$ cat src/rtl/config_seq_ctrl_if.sv
// config_seq_ctrl_if: host request/response, sweep control and core config bus of config_seq_ctrl.
interface config_seq_ctrl_if;
    logic        req_valid;
    logic        req_ready;
    logic        req_write;
    logic [7:0]  req_addr;
    logic [31:0] req_data;
    logic        rsp_valid;
    logic        rsp_ready;
    logic [31:0] rsp_data;
    logic        sweep_start;
    logic [31:0] sweep_data;
    logic        sweep_busy;
    logic        sweep_done;
    logic [7:0]  config_config_addr;
    logic [31:0] config_config_data;
    logic        config_write;
    logic        config_read;
    logic [31:0] read_config_data;
    modport master (
        output req_valid, req_write, req_addr, req_data, rsp_ready, sweep_start, sweep_data, read_config_data,
        input  req_ready, rsp_valid, rsp_data, sweep_busy, sweep_done,
               config_config_addr, config_config_data, config_write, config_read
    );
    modport slave (
        input  req_valid, req_write, req_addr, req_data, rsp_ready, sweep_start, sweep_data, read_config_data,
        output req_ready, rsp_valid, rsp_data, sweep_busy, sweep_done,
               config_config_addr, config_config_data, config_write, config_read
    );
endinterface

$ cat src/rtl/config_seq_ctrl.sv
// config_seq_ctrl: sequences host reads/writes and full-range write sweeps onto a config register core.
module config_seq_ctrl #(
    parameter int NUM_REGS = 2,
    parameter int READ_LAT = 1
) (
    input logic               real_clk,
    input logic               real_rst,
    config_seq_ctrl_if.slave  bus
);
    typedef enum logic [2:0] {IDLE, WRITE, READ, RESP, SWEEP} state_t;
    localparam logic [7:0] LAST_ADDR = 8'(NUM_REGS - 1);
    localparam logic [1:0] LAST_LAT  = 2'(READ_LAT - 1);
    state_t      state_q, state_d;
    logic [7:0]  addr_q, addr_d;
    logic [31:0] data_q, data_d, rsp_data_q, rsp_data_d;
    logic [1:0]  lat_q, lat_d;
    logic        wr_q, wr_d, rd_q, rd_d, rsp_valid_q, rsp_valid_d, busy_q, busy_d, done_q, done_d;
    assign bus.req_ready          = (state_q == IDLE) && !bus.sweep_start;
    assign bus.rsp_valid          = rsp_valid_q;
    assign bus.rsp_data           = rsp_data_q;
    assign bus.sweep_busy         = busy_q;
    assign bus.sweep_done         = done_q;
    assign bus.config_config_addr = addr_q;
    assign bus.config_config_data = data_q;
    assign bus.config_write       = wr_q;
    assign bus.config_read        = rd_q;
    always_comb begin
        state_d     = state_q;
        addr_d      = addr_q;
        data_d      = data_q;
        rsp_data_d  = rsp_data_q;
        rsp_valid_d = rsp_valid_q;
        lat_d       = lat_q;
        wr_d        = 1'b0;
        rd_d        = 1'b0;
        busy_d      = 1'b0;
        done_d      = 1'b0;
        case (state_q)
            IDLE: begin
                // a sweep request pre-empts a host request in the same cycle
                if (bus.sweep_start) begin
                    state_d = SWEEP;
                    addr_d  = 8'd0;
                    data_d  = bus.sweep_data;
                    wr_d    = 1'b1;
                    busy_d  = 1'b1;
                end else if (bus.req_valid) begin
                    addr_d  = bus.req_addr;
                    lat_d   = 2'd0;
                    state_d = bus.req_write ? WRITE : READ;
                    data_d  = bus.req_write ? bus.req_data : data_q;
                    wr_d    = bus.req_write;
                    rd_d    = !bus.req_write;
                end
            end
            WRITE: state_d = IDLE;
            READ: begin
                if (lat_q == LAST_LAT) begin
                    rsp_data_d  = bus.read_config_data;
                    rsp_valid_d = 1'b1;
                    state_d     = RESP;
                end else begin
                    lat_d = lat_q + 2'd1;
                    rd_d  = 1'b1;
                end
            end
            RESP: begin
                if (bus.rsp_ready) begin
                    rsp_valid_d = 1'b0;
                    state_d     = IDLE;
                end
            end
            SWEEP: begin
                // the counter stops at the last register, so 256 registers end at 0xFF without wrapping
                if (addr_q == LAST_ADDR) begin
                    done_d  = 1'b1;
                    state_d = IDLE;
                end else begin
                    addr_d = addr_q + 8'd1;
                    wr_d   = 1'b1;
                    busy_d = 1'b1;
                end
            end
            default: state_d = IDLE;
        endcase
    end
    always_ff @(posedge real_clk or posedge real_rst) begin
        if (real_rst) begin
            state_q     <= IDLE;
            addr_q      <= '0;
            data_q      <= '0;
            rsp_data_q  <= '0;
            rsp_valid_q <= 1'b0;
            lat_q       <= '0;
            wr_q        <= 1'b0;
            rd_q        <= 1'b0;
            busy_q      <= 1'b0;
            done_q      <= 1'b0;
        end else begin
            state_q     <= state_d;
            addr_q      <= addr_d;
            data_q      <= data_d;
            rsp_data_q  <= rsp_data_d;
            rsp_valid_q <= rsp_valid_d;
            lat_q       <= lat_d;
            wr_q        <= wr_d;
            rd_q        <= rd_d;
            busy_q      <= busy_d;
            done_q      <= done_d;
        end
    end
endmodule

$ cat src/flat_wrapper.sv
// flat-port wrapper written by rule: the top's interface ports become plain ports
module config_seq_ctrl_flat 
#(
    parameter int NUM_REGS = 2,
    parameter int READ_LAT = 1
)
  (real_clk, real_rst, bus_req_valid, bus_req_write, bus_req_addr, bus_req_data, bus_rsp_ready, bus_sweep_start, bus_sweep_data, bus_read_config_data, bus_req_ready, bus_rsp_valid, bus_rsp_data, bus_sweep_busy, bus_sweep_done, bus_config_config_addr, bus_config_config_data, bus_config_write, bus_config_read);
  config_seq_ctrl_if bus_i ();
  input logic real_clk;
  input logic real_rst;
  input wire logic [$bits(bus_i.req_valid)-1:0] bus_req_valid;
  input wire logic [$bits(bus_i.req_write)-1:0] bus_req_write;
  input wire logic [$bits(bus_i.req_addr)-1:0] bus_req_addr;
  input wire logic [$bits(bus_i.req_data)-1:0] bus_req_data;
  input wire logic [$bits(bus_i.rsp_ready)-1:0] bus_rsp_ready;
  input wire logic [$bits(bus_i.sweep_start)-1:0] bus_sweep_start;
  input wire logic [$bits(bus_i.sweep_data)-1:0] bus_sweep_data;
  input wire logic [$bits(bus_i.read_config_data)-1:0] bus_read_config_data;
  output wire logic [$bits(bus_i.req_ready)-1:0] bus_req_ready;
  output wire logic [$bits(bus_i.rsp_valid)-1:0] bus_rsp_valid;
  output wire logic [$bits(bus_i.rsp_data)-1:0] bus_rsp_data;
  output wire logic [$bits(bus_i.sweep_busy)-1:0] bus_sweep_busy;
  output wire logic [$bits(bus_i.sweep_done)-1:0] bus_sweep_done;
  output wire logic [$bits(bus_i.config_config_addr)-1:0] bus_config_config_addr;
  output wire logic [$bits(bus_i.config_config_data)-1:0] bus_config_config_data;
  output wire logic [$bits(bus_i.config_write)-1:0] bus_config_write;
  output wire logic [$bits(bus_i.config_read)-1:0] bus_config_read;
  assign bus_i.req_valid = bus_req_valid;
  assign bus_i.req_write = bus_req_write;
  assign bus_i.req_addr = bus_req_addr;
  assign bus_i.req_data = bus_req_data;
  assign bus_i.rsp_ready = bus_rsp_ready;
  assign bus_i.sweep_start = bus_sweep_start;
  assign bus_i.sweep_data = bus_sweep_data;
  assign bus_i.read_config_data = bus_read_config_data;
  assign bus_req_ready = bus_i.req_ready;
  assign bus_rsp_valid = bus_i.rsp_valid;
  assign bus_rsp_data = bus_i.rsp_data;
  assign bus_sweep_busy = bus_i.sweep_busy;
  assign bus_sweep_done = bus_i.sweep_done;
  assign bus_config_config_addr = bus_i.config_config_addr;
  assign bus_config_config_data = bus_i.config_config_data;
  assign bus_config_write = bus_i.config_write;
  assign bus_config_read = bus_i.config_read;
  config_seq_ctrl #(.NUM_REGS(NUM_REGS), .READ_LAT(READ_LAT)) u_core (.real_clk(real_clk), .real_rst(real_rst), .bus(bus_i));
endmodule
$ cat config.mk
export PLATFORM = ihp-sg13g2
export DESIGN_NAME = config_seq_ctrl_flat
export DESIGN_NICKNAME = d
export VERILOG_FILES = /design/src/rtl/config_seq_ctrl_if.sv /design/src/rtl/config_seq_ctrl.sv /design/src/flat_wrapper.sv
export SDC_FILE = /design/constraint.sdc
export NUM_CORES = 1
export LEC_CHECK = 0
export BUFFER_PORTS_ARGS = -buffer_cell sg13g2_buf_2
export CORE_ASPECT_RATIO = 1.5
export CORE_MARGIN = 22
export CORE_UTILIZATION = 45
export DETAILED_ROUTE_END_ITERATION = 10
export HOLD_SLACK_MARGIN = 0.03
export PLACE_DENSITY = 0.77
export SYNTH_ARGS = -nofsm -noshare
export SYNTH_HDL_FRONTEND = slang
export SYNTH_SLANG_ARGS = --single-unit
$ cat constraint.sdc
create_clock -name real_clk -period 4.43 [get_ports real_clk]
set_input_delay 0.886 -clock real_clk [delete_from_list [all_inputs] [get_ports real_clk]]
set_output_delay 0.886 -clock real_clk [all_outputs]
set_load 0.02 [all_outputs]
$ cat ihp-sg13g2_excerpts/config.mk
# From ihp-sg13g2/config.mk (excerpt)
# The design's config.mk overrides what is set with ?=.
export DONT_USE_CELLS += \
sg13g2_lgcp_1 \
sg13g2_sighold \
sg13g2_slgcp_1 \
sg13g2_dfrbp_2
export CORE_MARGIN ?= 17.5
export PLACE_DENSITY ?= 0.65
export MIN_ROUTING_LAYER    ?= Metal2
export MAX_ROUTING_LAYER    ?= Metal5
$ cat ihp-sg13g2_excerpts/tech.lef
# From ihp-sg13g2/lef/sg13g2_tech.lef (excerpt)
LAYER Metal1
  TYPE ROUTING ;
  DIRECTION HORIZONTAL ;
  PITCH 0.42 ;
  WIDTH 0.16 ;
END Metal1
LAYER Metal2
  TYPE ROUTING ;
  DIRECTION VERTICAL ;
  PITCH 0.48 ;
  WIDTH 0.20 ;
END Metal2
LAYER Metal3
  TYPE ROUTING ;
  DIRECTION HORIZONTAL ;
  PITCH 0.42 ;
  WIDTH 0.20 ;
END Metal3
LAYER Metal4
  TYPE ROUTING ;
  DIRECTION VERTICAL ;
  PITCH 0.48 ;
  WIDTH 0.20 ;
END Metal4
LAYER Metal5
  TYPE ROUTING ;
  DIRECTION HORIZONTAL ;
  PITCH 0.42 ;
  WIDTH 0.20 ;
END Metal5
# From ihp-sg13g2/lef/sg13g2_stdcell.lef (excerpt)
SITE CoreSite
  CLASS CORE ;
  SIZE 0.48 BY 3.78 ;
END CoreSite
$ cat ihp-sg13g2_excerpts/setRC.tcl
# From ihp-sg13g2/setRC.tcl (excerpt)
# kohm/um and pF/um, for estimates until the routed wires are extracted.
set_layer_rc -layer Metal2 -resistance 2.53519E-03 -capacitance 1.69121E-04
set_layer_rc -layer Metal3 -resistance 1.54329E-03 -capacitance 1.82832E-04
set_layer_rc -layer Metal4 -resistance 6.31424E-04 -capacitance 1.66454E-04
set_layer_rc -layer Metal5 -resistance 6.84051E-04 -capacitance 8.57431E-05
set_wire_rc -signal -resistance 2.07259E-03 -capacitance 1.73072E-04
set_wire_rc -clock -resistance 2.48603E-03 -capacitance 1.44812E-04
$ cat ihp-sg13g2_excerpts/cells.lib
/* Parts of the Liberty data used for synthesis and timing (excerpt, values as in the source).
   Cells: for some kinds of gate, the type with the most total area after synthesis of the first
   run. Some cells of the worst setup path after synthesis of the first run are included. Some of
   that path's arcs have their delay table, in full. The other tables are samples, cut to their
   first index points. Other cells, attributes and tables are omitted. */
/* ihp-sg13g2/lib/sg13g2_stdcell_typ_1p20V_25C.lib */
library (sg13g2_stdcell_typ_1p20V_25C) {
  delay_model : table_lookup;
  capacitive_load_unit (1,pf);
  leakage_power_unit : "1pW";
  time_unit : "1ns";
  voltage_unit : "1V";
  nom_temperature : 25;
  nom_voltage : 1.2;
  operating_conditions (sg13g2_stdcell_typ_1p20V_25C) {
    process : 1;
    temperature : 25;
    voltage : 1.2;
  }
  power_lut_template (POWER_7x7ds1) {
    variable_1 : input_transition_time;
    variable_2 : total_output_net_capacitance;
  }
  lu_table_template (TIMING_DELAY_7x7ds1) {
    variable_1 : input_net_transition;
    variable_2 : total_output_net_capacitance;
  }
  power_lut_template (passive_POWER_7x1ds1) {
    variable_1 : input_transition_time;
  }
  cell (sg13g2_a21oi_1) {
    area : 9.072;
    cell_leakage_power : 114.477;
    pin (Y) {
      direction : "output";
      function : "!((A1*A2)+B1)";
      max_capacitance : 0.3;
      internal_power () {
        related_pin : "B1";
        rise_power (POWER_7x7ds1) {
          index_1 ("0.0186, 0.0966");
          index_2 ("0.001, 0.0234");
          values ( \
            "0.00220478, 0.00264468", \
            "0.00214634, 0.00240001" \
          );
        }
      }
    }
    pin (A1) {
      direction : "input";
      capacitance : 0.00301392;
    }
    pin (A2) {
      direction : "input";
      capacitance : 0.00304949;
    }
    pin (B1) {
      direction : "input";
      capacitance : 0.00287829;
    }
  }
  cell (sg13g2_buf_2) {
    area : 9.072;
    pin (X) {
      direction : "output";
      function : "A";
      max_capacitance : 0.6;
      timing () {
        related_pin : "A";
        timing_sense : positive_unate;
        timing_type : combinational;
        cell_fall (TIMING_DELAY_7x7ds1) {
          index_1 ("0.0186, 0.0966, 0.174, 0.3294, 0.6408, 1.263, 2.5074");
          index_2 ("0.001, 0.0468, 0.078, 0.1296, 0.216, 0.36, 0.6");
          values ( \
            "0.0610477, 0.122568, 0.157706, 0.215185, 0.311077, 0.470558, 0.736255", \
            "0.0973287, 0.160149, 0.195372, 0.252816, 0.348678, 0.508213, 0.773823", \
            "0.121182, 0.185907, 0.221283, 0.278717, 0.374545, 0.533945, 0.799671", \
            "0.154834, 0.224317, 0.259635, 0.317004, 0.4127, 0.572011, 0.837483", \
            "0.200369, 0.278554, 0.314848, 0.371552, 0.466412, 0.625818, 0.890958", \
            "0.25536, 0.348347, 0.386094, 0.442896, 0.537948, 0.696205, 0.961124", \
            "0.323575, 0.436744, 0.478766, 0.539276, 0.635419, 0.794093, 1.05872" \
          );
        }
      }
    }
    pin (A) {
      direction : "input";
      capacitance : 0.00261926;
    }
  }
  cell (sg13g2_dfrbpq_1) {
    area : 48.9888;
    cell_leakage_power : 510.516;
    pin (Q) {
      direction : "output";
      function : "IQ";
      max_capacitance : 0.3;
    }
    pin (CLK) {
      direction : "input";
      capacitance : 0.00276968;
      internal_power () {
        rise_power (passive_POWER_7x1ds1) {
          index_1 ("0.0186, 0.0966, 0.174");
          values ( \
            "0.0110468, 0.0106605, 0.0106869" \
          );
        }
      }
    }
    pin (D) {
      direction : "input";
      capacitance : 0.00141962;
    }
    pin (RESET_B) {
      direction : "input";
      capacitance : 0.00508666;
    }
    ff (IQ,IQN) {
      clear : "RESET_B'";
      clocked_on : "CLK";
      next_state : "D";
    }
  }
  cell (sg13g2_mux2_1) {
    area : 18.144;
    cell_leakage_power : 246.339;
    pin (X) {
      direction : "output";
      function : "(!S*A0)+(S*A1)";
      max_capacitance : 0.3;
    }
    pin (A0) {
      direction : "input";
      capacitance : 0.00278055;
    }
    pin (A1) {
      direction : "input";
      capacitance : 0.00288461;
    }
    pin (S) {
      direction : "input";
      capacitance : 0.00505031;
    }
  }
  cell (sg13g2_nor4_1) {
    area : 10.8864;
    pin (Y) {
      direction : "output";
      function : "!(A+B+C+D)";
      max_capacitance : 0.3;
      timing () {
        related_pin : "D";
        timing_sense : negative_unate;
        timing_type : combinational;
        cell_rise (TIMING_DELAY_7x7ds1) {
          index_1 ("0.0186, 0.0966, 0.174, 0.3294, 0.6408, 1.263, 2.5074");
          index_2 ("0.001, 0.0234, 0.039, 0.0648, 0.108, 0.18, 0.3");
          values ( \
            "0.0712824, 0.340684, 0.524092, 0.827121, 1.33399, 2.17858, 3.58569", \
            "0.0957404, 0.36616, 0.550425, 0.854404, 1.36177, 2.2068, 3.61504", \
            "0.114737, 0.393262, 0.577371, 0.881373, 1.38924, 2.23396, 3.64324", \
            "0.142229, 0.450934, 0.636209, 0.939482, 1.44672, 2.29249, 3.70033", \
            "0.181979, 0.553765, 0.752806, 1.06226, 1.56895, 2.41377, 3.82111", \
            "0.239627, 0.705366, 0.941185, 1.28362, 1.81035, 2.65385, 4.05714", \
            "0.326447, 0.919395, 1.21411, 1.62979, 2.23262, 3.13332, 4.55137" \
          );
        }
      }
    }
    pin (A) {
      direction : "input";
      capacitance : 0.00298675;
    }
    pin (B) {
      direction : "input";
      capacitance : 0.003003;
    }
    pin (C) {
      direction : "input";
      capacitance : 0.00297233;
    }
    pin (D) {
      direction : "input";
      capacitance : 0.00283259;
    }
  }
}
======== After elaboration in Yosys (flattened, before gate mapping) ========
Index checks and enable logic that the tools add are counted.
word-level totals
  register bits ........................... 82
cells by class
  $add $sub $neg .......................... 2
  equal/unequal tests ..................... 12
  mux-type cells .......................... 33
  reductions and logical operators ........ 16
operator list
  operator               number
  $mux W32               3
  $mux W8                3
  $pmux W8 S2            1
  $mux W3                5
  $pmux W3 S4            1
  $mux W1                11
  $ne A2 B2 Y1 const B   5
  $reduce_bool A2 Y1     5
  $reduce_and A3 Y1      3
  $add A8 B1 Y8 const B  1
  $eq A8 B1 Y1 const B   1
  $mux W2                4
  $pmux W1 S2            4
  $reduce_and A4 Y1      2
  $eq A3 B2 Y1 const B   2
  $ne A2 B1 Y1 const B   2
  $pmux W2 S2            1
  $eq A3 B3 Y1 const B   1
  $logic_not A3 Y1       1
  $ne A3 B3 Y1 const B   1
  $add A2 B1 Y2 const B  1
  $logic_not A1 Y1       2
  $logic_not A2 Y1       1
  $reduce_and A2 Y1      1
  $logic_and A1 B1 Y1    1

======== Logic depth before layout (Yosys ltp) ========
Gate-level depths: netlist of the first run.
  depth in word-level cells ............... 4
  depth in mapped cells ................... 7
  gate-level depth less buffers ........... 4

======== Worst setup path after synthesis of the first run ========
OpenSTA, ideal clock, no wires.
  path type ............................... input to output
  from .................................... input port bus_sweep_start
  to ...................................... output port bus_req_ready
  arrival time ............................ 1.380 ns
  setup slack ............................. 2.164 ns
  stages on the path ...................... 2
  path buffers ............................ 1
  cell sequence ........................... buf_2 > nor4_1
on the way
  longest elaborated chain between the ends .. 2
ends and longest elaborated chain
  item                 line                   source
  start: declaration   flat_wrapper.sv:16     input wire logic [$bits(bus_i.sweep_start)-1:0] bus_sweep_start;
  $logic_not A1 Y1     config_seq_ctrl.sv:18  assign bus.req_ready = (state_q == IDLE) && !bus.sweep_start;
  $logic_and A1 B1 Y1  config_seq_ctrl.sv:18
  end: declaration     flat_wrapper.sv:19     output wire logic [$bits(bus_i.req_ready)-1:0] bus_req_ready;
Every way passes these cells.

======== Worst setup path after layout of the first run ========
Same ends and word-level chain as after synthesis.

======== Cells and area after synthesis of the first run, for the excerpt's cell types ========
cells by type
  cell type                      number  area of all instances (µm²)
  dfrbpq_1                       82      4,017.1
  a21oi_1                        72      653.2
  mux2_1                         34      616.9
  buf_2                          7       63.5
  nor4_1                         2       21.8
  types not in the excerpt (25)  168     1,542.0
  all cells                      365     6,914.5

======== Slew, load and delay along the worst setup path after synthesis of the first run ========
OpenSTA, ideal clock, no wires.
launch
  path type ............................... input to output
  input arrival ........................... 0.8860 ns
arc by arc
  cell type  timing arc  edges         input slew (ns)  load capacitance (pF)  arc delay (ns)  output arrival (ns)
  buf_2      A -> X      fall -> fall  0.0000           0.0183                 0.0756          0.9616
  nor4_1     D -> Y      fall -> rise  0.0404           0.0294                 0.4183          1.3798
at the end point
  arrival time ............................ 1.3798 ns
  data required time ...................... 3.5440 ns
  setup slack ............................. 2.1642 ns

==> results.json, run 1 <==
{
  "outcome": "finished, violations left",
  "violations": "fanout limit",
  "busiest_layer": "Metal2",
  "drtIter0Drc": 170,
  "fmaxAchievable_mhz": 436.8,
  "path_clk_slew_ps": 30,
  "cp.required_ps": 3540,
  "relSlewSlack_pct": 83.39,
  "syn_area_sq_mm": 0.006915,
  "fin_ws_ps": 2141,
  "fin_util_pct": 63.82,
  "die_height_um": 195.8,
  "die-area_sq_mm": 0.02844,
  "total_power_mw": 3.218,
  "htreeDepth": 4,
  "setup_viol": 0,
  "synth_area_per_cell_sq_um": 18.94,
  "antenna_found_initial": 0,
  "synth_cell_type_count": 30,
  "syn_to_final_growth_pct": 37.16,
  "finalNetCount": 698,
  "via_count": 3437,
  "synth_cells": 365,
  "dp.cells": 569,
  "clock_latency_ps": 290,
  "critPathKind": "primary input to output port",
  "worstHoldPathType": "flip-flop to flip-flop",
  "tightest_slew_ps": 416.4,
  "critPathArrivalTime_ps": 1400,
  "ant_nets": 0,
  "finalClockSkew_ps": 2.527,
  "initial_core_util_pct": 46.53,
  "ctsHoldBuffers": 0,
  "final_area_sq_mm": 0.009484,
  "final_cells": 600,
  "drv_fanout": 1,
  "core_sq_mm": 0.01486,
  "vias_per_cell": 5.728,
  "synth_warnings": 1,
  "synth-main-ff-cell": "dfrbpq_1",
  "postCtsSetupBuffers": 0,
  "ys_seq_area_share_pct": 58.10,
  "final_cell_mix": "buf_2, dfrbpq_1, a21oi_1",
  "grt_max_degree": 17,
  "cts_resized": 0,
  "finalHoldViolCount": 0,
  "wl_per_cell_um": 29.82,
  "nWellTaps": 0,
  "final_common_cell": "buf_2",
  "use_metal2_pct": 25.95,
  "num_rows": 39,
  "die_w_um": 145.2,
  "drcViolationCount": 0,
  "leakage_nw": 406.4,
  "drive_gt1_share_pct": 34.50,
  "critPathLaunchType": "primary input",
  "dp_hpwl_um": 15100,
  "synth_seq_cells": 82,
  "gp_congestion": 0.5808,
  "firstDrtPassIters": 4,
  "final_max_slew_viol_count": 0,
  "grt_usage_pct": 8.517,
  "synthesis.nets": 475,
  "diodes": 0,
  "clock-root-buffer": "buf_8",
  "ir_drop_v": 0.003021,
  "finalSetupTns_ps": 0,
  "clock_path_buffers": 2,
  "finalCritPeriodShare_pct": 51.68,
  "gr-total-overflow": 0,
  "cts.sinks": 82,
  "cts_tree": "done",
  "hold_ws_ps": 301.3,
  "use_metal3_pct": 10.01,
  "io_pins": 188,
  "numCtsBuffers": 17,
  "cp-end-kind": "output port",
  "grt_pass1_wl_um": 26020,
  "use_metal4_pct": 0.1615,
  "path_max_fanout": 6,
  "grt_pass1_vias": 3421,
  "post-route-min-period_ps": 2289,
  "max-cap-violations": 0,
  "rsz0062_at_grt": "false",
  "place.port_buffers": 187,
  "powerDensity_mw_per_mm2": 339.3,
  "place_ws_ps": 2135,
  "wl_um": 17890,
  "postPlaceCellArea_sq_mm": 0.008658
}
-- final cells by class --
class                           instances  area (sq um)
Clock buffer                           17         749.3
Sequential cell                        82          4017
Multi-Input combinational cell        251          2607
Timing Repair Buffer                  226          1980
Clock inverter                         14         76.20
Inverter                               10         54.43
Fill cell                             755          5376
-- report_power, final --
part           internal [mW]  switching [mW]
Sequential              1.45           0.132
Clock                  0.549           0.235
Combinational          0.367           0.481
-- routing by layer --
metal   routed length [um]  part of all wire (%)
Metal5                   0                     0
Metal4                 386                   2.2
Metal3                6131                    34
Metal2               11370                    64
-- sequential cells by signal, summed over array words and instances, names as in the netlist --
name,flops
u_core.bus.rsp_data,32
u_core.bus.sweep_done,1
u_core.bus.config_read,1
u_core.state_q,3
u_core.bus.config_config_addr,8
u_core.lat_q,2
u_core.bus.config_write,1
u_core.bus.rsp_valid,1
u_core.bus.config_config_data,32
u_core.bus.sweep_busy,1
-- final timing paths --
kind | startpoint | endpoint | slack, ps | cells after the start
min reg2reg | u_core.bus.config_config_data[10] | u_core.bus.config_config_data[10] | 300 | 2
min in group asynchronous | real_rst | u_core.bus.rsp_data[5] | 880 | 2
min | u_core.bus.config_config_data[10] | u_core.bus.config_config_data[10] | 300 | 2
max reg2reg | u_core.state_q[2] | u_core.bus.rsp_data[25] | 2440 | 8
max in group asynchronous | real_rst | u_core.bus.config_config_data[31] | 2850 | 5
max | bus_sweep_start | bus_req_ready | 2140 | 3
-- worst max-delay path: stages --
cell and delay [ps]:
buf_2 80, nor4_1 250, buf_2 190
-- kinds of logic after synthesis --
family | share of synthesized area [%]
simple gates | 14.96
flops | 58.10
compound gates | 13.62
buf+inv | 4.199
mux | 8.922
xor+xnor | 0.2099
-- cells in the mapped netlist, drive strengths merged (3+ instances only) --
cell	count	area (sq um)
dfrbpq	82	4017
a21oi	73	667.7
and2	39	353.8
nor2	38	275.8
mux2	34	616.9
buf	22	235.9
o21ai	14	127.0
inv	10	54.43
nor2b	9	81.65
a22oi	6	65.09
nand2	5	36.29
nand4	4	43.55
or2	4	38.10
a21o	3	38.10
a221oi	3	43.55
nand2b	3	27.22
nand3	3	27.22
nor3	3	27.22
nor4	3	43.55
Note: power is estimated with default switching activity, not from simulation.
==> inputs of run 2 (changes only) <==
--- a/config.mk
+++ b/config.mk
@@ -5,6 +5,7 @@
 export SDC_FILE = /design/constraint.sdc
 export NUM_CORES = 1
 export LEC_CHECK = 0
+export ABC_AREA = 1
 export BUFFER_PORTS_ARGS = -buffer_cell sg13g2_buf_2
 export CORE_ASPECT_RATIO = 1.5
 export CORE_MARGIN = 22
==> constraint.sdc (replaced) <==
create_clock -name real_clk -period 2.4 [get_ports real_clk]
set_input_delay 0.48 -clock real_clk [delete_from_list [all_inputs] [get_ports real_clk]]
set_output_delay 0.48 -clock real_clk [all_outputs]
set_load 0.02 [all_outputs]
==> run 2 against run 1 <==
The run still ends with fanout limit unresolved. Via count is 4.2% lower. Setup slack got worse by 1200 ps. Non-clock buffer count rose by 1. Hold slack worse by 14 ps. Sequential share of layout area is 0.12 points higher. Cell count grew 1.7%. Clock-buffer cell count unchanged. Critical path type is now flip-flop to output port. Largest cell class unchanged.
==> results.json, run 2 <==
{
  "cpPeakStageDelay_ps": 220,
  "syn_area_sq_mm": 0.006835,
  "ys_seq_area_share_pct": 58.77,
  "r2r-end": "u_core.bus.config_config_data[14]",
  "max-cap-violations": 0,
  "syn_to_final_growth_pct": 38.36,
  "critPathArrivalTime_ps": 1030,
  "drive_gt1_share_pct": 36.56,
  "power.internal_mw": 4.550,
  "holdPathEnd": "u_core.bus.config_config_data[4]",
  "cp-end-kind": "output port",
  "die-area_sq_mm": 0.02819,
  "finalNetCount": 708,
  "clock_path_buffers": 2,
  "p_sw_mw": 1.727,
  "fin_ws_ps": 893.5,
  "setup_viol": 0,
  "initial_core_util_pct": 46.22,
  "diodes": 0,
  "synthTopCellsByArea": "dfrbpq_1, o21ai_1, mux2_1",
  "critPathKind": "flip-flop to output port",
  "clock-root-buffer": "buf_8",
  "die_w_um": 144.6,
  "sequentialPowerShare_pct": 48.0,
  "clock_latency_ps": 290,
  "r2r_setup_slack_ps": 1060,
  "fmaxAchievable_mhz": 663.8,
  "cp.required_ps": 1920,
  "wl_per_cell_um": 26.75,
  "postCtsSetupBuffers": 0,
  "dp.cells": 579,
  "grt_pass1_wl_um": 24080,
  "core_sq_mm": 0.01479,
  "path_max_fanout": 5,
  "ant_nets": 0,
  "final_cells": 610,
  "grt_pass1_vias": 3369,
  "nWellTaps": 0,
  "synth_cells": 370,
  "drtIter0Drc": 167,
  "wl_um": 16320,
  "post-route-min-period_ps": 1507,
  "drv_fanout": 1,
  "final_max_slew_viol_count": 0,
  "firstDrtPassIters": 4,
  "grt_max_degree": 17,
  "finalHoldViolCount": 0,
  "ir_drop_v": 0.006263,
  "htreeDepth": 4,
  "swShare_pct": 27.51,
  "place_ws_ps": 604.5,
  "via_count": 3294,
  "num_rows": 39,
  "startpoint": "u_core.state_q[0]",
  "powerDensity_mw_per_mm2": 663.8,
  "gp_congestion": 0.6144,
  "tightest_slew_ps": 255.7,
  "pwr-share-comb_pct": 28.9,
  "antenna_found_initial": 0,
  "outcome": "finished, violations left",
  "path_clk_slew_ps": 30,
  "r2r-start": "u_core.state_q[0]",
  "crit_chain": "nor3_2, nand2_1, inv_1, buf_2",
  "critPathSlowestCell": "dfrbpq_1",
  "synth_area_per_cell_sq_um": 18.47,
  "synth_warnings": 1,
  "cts_tree": "done",
  "finalCritPeriodShare_pct": 62.77,
  "worstHoldStart": "u_core.bus.config_config_data[4]",
  "gr-total-overflow": 0,
  "synthesis.nets": 480,
  "synth_top_cell_by_area": "dfrbpq_1",
  "synth-main-ff-cell": "dfrbpq_1",
  "cts_resized": 0,
  "ctsHoldBuffers": 0,
  "grt_usage_pct": 7.814,
  "worstHoldPathType": "flip-flop to flip-flop",
  "place.port_buffers": 187,
  "total_power_mw": 6.277,
  "critPathLaunchType": "flip-flop",
  "hold_path_depth": 2,
  "relSlewSlack_pct": 89.80,
  "dp_hpwl_um": 13720,
  "reg2reg_depth": 6,
  "finalSetupTns_ps": 0,
  "violations": "fanout limit",
  "numCtsBuffers": 17,
  "synth_top_area_share_pct": 58.77,
  "num-fill-cells": 750,
  "die_height_um": 194.9,
  "drcViolationCount": 0,
  "io_pins": 188,
  "clockPowerShare_pct": 23.1,
  "leakage_nw": 406.8,
  "finalClockSkew_ps": 4.242,
  "synth_cell_type_count": 25,
  "vias_per_cell": 5.400,
  "synth_commonest_cells": "dfrbpq_1, o21ai_1, nand2_1",
  "final_common_cell": "buf_2",
  "cts.sinks": 82,
  "rsz0062_at_grt": "false",
  "final_cell_mix": "buf_2, dfrbpq_1, o21ai_1",
  "synth_seq_cells": 82,
  "synth_most_common_cell": "dfrbpq_1"
}
==> run 2: changes by cell type after synthesis, moves of 4 or more <==
cell,change
nor3_2,+4
and2_1,-39
nor2_1,-28
nand2_1,+47
inv_1,+12
nor2b_1,-5
nand2b_1,+31
o21ai_1,+62
mux2_1,-5
nand3_1,+6
a21oi_1,-62
==> run 2: kinds of logic after synthesis <==
| family | after synthesis | share of synthesized area (%) |
|---|---|---|
| DFF | 82 | 58.77 |
| buffers and inverters | 41 | 4.778 |
| AOI/OAI and AO/OA | 92 | 12.45 |
| muxes | 32 | 8.575 |
| and+or+nand+nor | 123 | 15.42 |
==> run 2: per-layer routing <==
| layer | up-vias | track usage (%) | wire length [um] |
|---|---|---|---|
| Metal1 | 1782 | - | - |
| Metal2 | 1473 | 19.67 | 8944 |
| Metal3 | 39 | 12.10 | 7186 |
| Metal4 | 0 | 0.4379 | 185 |
| Metal5 | - | 0 | 0 |
==> run 2: metrics by stage <==
| step | utilization (%) | hold WS [ps] | instance area, sq um |
|---|---|---|---|
| 2_1_floorplan | - | 264.5 | 6835 |
| 3_3_place_gp | 58.36 | 273.2 | 8631 |
| 3_5_place_dp | 58.36 | 280.9 | 8631 |
| 4_1_cts | 63.94 | 289.4 | 9457 |
| 5_1_grt | 63.94 | 304.5 | 9457 |
| 6_report | 63.94 | 287.8 | 9457 |
==> run 2: layout make-up <==
| cell class | count | area [sq um] | share of cell area (%) |
|---|---|---|---|
| repair buffers | 227 | 1996 | 21.11 |
| flip-flops and latches | 82 | 4017 | 42.48 |
| clock buffers | 17 | 749.3 | 7.924 |
| inverters | 23 | 127.0 | 1.343 |
| multi-input cells | 247 | 2491 | 26.34 |
| clock inverters | 14 | 76.20 | 0.8058 |
==> run 2: how the worst max path moves through the flow <==
stage                     slack, ps                                end  cells past startpoint
after floorplan                 290   u_core.bus.config_config_addr[0]                      1
after global routing            760  u_core.bus.config_config_data[14]                     10
final                           890                      bus_req_ready                      4
after CTS                       870                      bus_req_ready                      4
after global placement          700  u_core.bus.config_config_data[11]                     10
after detailed placement        600  u_core.bus.config_config_data[14]                     10
==> run 2: critical path, delay by kind of cell (launching register included) <==
kind | cells | cell delay (ps)
and+or+nand+nor | 2 | 300
buffers and inverters | 2 | 210
DFF | 1 | 220
==> run 2: power by group through the flow <==
stage	clock, mW	combinational, mW	sequential [mW]
3_5_place_dp	0	1.84	3.03
6_report	1.45	1.81	3.02
5_1_grt	1.53	1.98	3.07
2_1_floorplan	0	0.741	3.34
3_3_place_gp	0	1.79	3.01
4_1_cts	1.47	1.84	3.03
==> inputs of run 3 (changes only) <==
--- a/config.mk
+++ b/config.mk
@@ -9,10 +9,10 @@
 export BUFFER_PORTS_ARGS = -buffer_cell sg13g2_buf_2
 export CORE_ASPECT_RATIO = 1.5
 export CORE_MARGIN = 22
-export CORE_UTILIZATION = 45
+export CORE_UTILIZATION = 44
 export DETAILED_ROUTE_END_ITERATION = 10
 export HOLD_SLACK_MARGIN = 0.03
-export PLACE_DENSITY = 0.77
+export PLACE_DENSITY = 0.79
 export SYNTH_ARGS = -nofsm -noshare
 export SYNTH_HDL_FRONTEND = slang
 export SYNTH_SLANG_ARGS = --single-unit
==> constraint.sdc (replaced) <==
create_clock -name real_clk -period 1.2 [get_ports real_clk]
set_input_delay 0.24 -clock real_clk [delete_from_list [all_inputs] [get_ports real_clk]]
set_output_delay 0.24 -clock real_clk [all_outputs]
set_load 0.02 [all_outputs]
==> run 3 against run 2 <==
The run still ends with fanout limit unresolved. Hold slack got worse by 150 ps. Flip-flop and latch count did not move. Clock skew rose by 6.9 ps. Register-to-register slack got worse by 980 ps. Clock power rose by 100%. Core utilization fell by 0.65 points. Sequential power rose by 100%. Critical path depth did not move. Sequential share of layout area fell by 1.0 points. Cell count rose by 2.3%. Critical endpoint unchanged.
==> results.json, run 3 (synthesis gave the netlist of run 2 again) <==
{
  "holdPathEnd": "u_core.bus.rsp_data[13]",
  "grt_usage_pct": 8.086,
  "gp_congestion": 0.6019,
  "cts_tree": "done",
  "fin_ws_ps": 47.44,
  "drv_fanout": 1,
  "clock_path_buffers": 2,
  "ctsHoldBuffers": 0,
  "finalHoldViolCount": 0,
  "critPathKind": "flip-flop to output port",
  "final_common_cell": "buf_2",
  "numCtsBuffers": 17,
  "path_max_fanout": 4,
  "core_sq_mm": 0.01531,
  "die_height_um": 196.6,
  "clock_latency_ps": 300,
  "worstHoldPathType": "primary input to flip-flop",
  "worstHoldStart": "bus_read_config_data[13]",
  "ant_nets": 0,
  "place_ws_ps": 70.73,
  "final_cell_mix": "buf_2, dfrbpq_1, o21ai_1",
  "post-route-min-period_ps": 1153,
  "final_area_sq_mm": 0.009693,
  "total_power_mw": 12.69,
  "powerDensity_mw_per_mm2": 1309,
  "violations": "fanout limit",
  "max-cap-violations": 0,
  "wl_per_cell_um": 27.33,
  "r2r-end": "u_core.bus.rsp_data[24]",
  "cp.required_ps": 960,
  "gr-total-overflow": 0,
  "drtIter0Drc": 151,
  "outcome": "finished, violations left",
  "hold_path_depth": 2,
  "firstDrtPassIters": 4,
  "place.port_buffers": 187,
  "ir_drop_v": 0.01503,
  "relSlewSlack_pct": 91.28,
  "finalSetupTns_ps": 0,
  "die_w_um": 145.8,
  "hold_ws_ps": 137.5,
  "grt_pass1_vias": 3404,
  "antenna_found_initial": 0,
  "drive_gt1_share_pct": 38.30,
  "critPathLaunchType": "flip-flop",
  "finalClockSkew_ps": 11.13,
  "initial_core_util_pct": 44.63,
  "grt_max_degree": 17,
  "cp-end-kind": "output port",
  "cts.sinks": 82,
  "fin_util_pct": 63.29,
  "finalCritPeriodShare_pct": 96.05,
  "path_clk_slew_ps": 30,
  "r2r_setup_slack_ps": 80,
  "syn_to_final_growth_pct": 41.81,
  "grt_pass1_wl_um": 24900,
  "setup_viol": 0,
  "fmaxAchievable_mhz": 867.6,
  "io_pins": 188,
  "postPlaceCellArea_sq_mm": 0.008843,
  "num_rows": 40,
  "final_cells": 624,
  "finalNetCount": 722,
  "critPathArrivalTime_ps": 910,
  "dp_hpwl_um": 14250,
  "r2r-start": "u_core.state_q[2]",
  "reg2reg_depth": 6,
  "wl_um": 17050,
  "final_max_slew_viol_count": 0,
  "nWellTaps": 0,
  "die-area_sq_mm": 0.02866,
  "leakage_nw": 433.0,
  "clock-root-buffer": "buf_8",
  "diodes": 0,
  "via_count": 3356,
  "drcViolationCount": 0,
  "dp.cells": 591,
  "rsz0062_at_grt": "true",
  "htreeDepth": 4,
  "vias_per_cell": 5.378,
  "tightest_slew_ps": 218.6
}
[run 3: repair_timing]
action	in CTS	in global routing
gates resized for setup	0	4
setup endpoints to repair	1	12
setup buffers	1	1
pin swaps	1	1
[run 3: worst max-delay path by stage]
stage                       from                           endpoint  slack [ps]  cells past startpoint
2_1_floorplan           real_rst   u_core.bus.config_config_addr[0]          40                      1
6_report       u_core.state_q[0]                      bus_req_ready          50                      4
5_1_grt        u_core.state_q[0]   u_core.bus.config_config_addr[3]         -10                      8
4_1_cts        u_core.state_q[1]                      bus_req_ready          50                      4
3_5_place_dp     bus_sweep_start  u_core.bus.config_config_data[26]          70                      8
3_3_place_gp     bus_sweep_start  u_core.bus.config_config_data[17]         110                      8
[run 3: final cells by class]
cell class              count  area, sq um
flip-flops and latches     82         4017
clock buffers              17        749.3
clock inverters            14        76.20
fillers                   755         5621
repair buffers            241         2226
multi-input cells         247         2495
inverters                  23        128.8
[run 3: critical path, stage by stage, from the launching register on]
cell,delay [ps]
dfrbpq_1,230
nor3_2,120
nand2_2,80
inv_1,80
buf_2,120
[run 3: metal layers]
layer / vias up / wire, um / share of wire (%) / global-route usage [%]
Metal4: 0 / 254 / 1.5 / 0
Metal5: - / 0 / 0 / 0
Metal3: 49 / 7186 / 42 / 11.74
Metal1: 1816 / - / - / -
Metal2: 1491 / 9612 / 56 / 21.85
[run 3: where the power goes]
| group | switching [mW] | total, mW | internal (mW) |
|---|---|---|---|
| Sequential | 0.487 | 6.04 | 5.55 |
| Clock | 0.872 | 2.90 | 2.03 |
| Combinational | 2.15 | 3.75 | 1.60 |
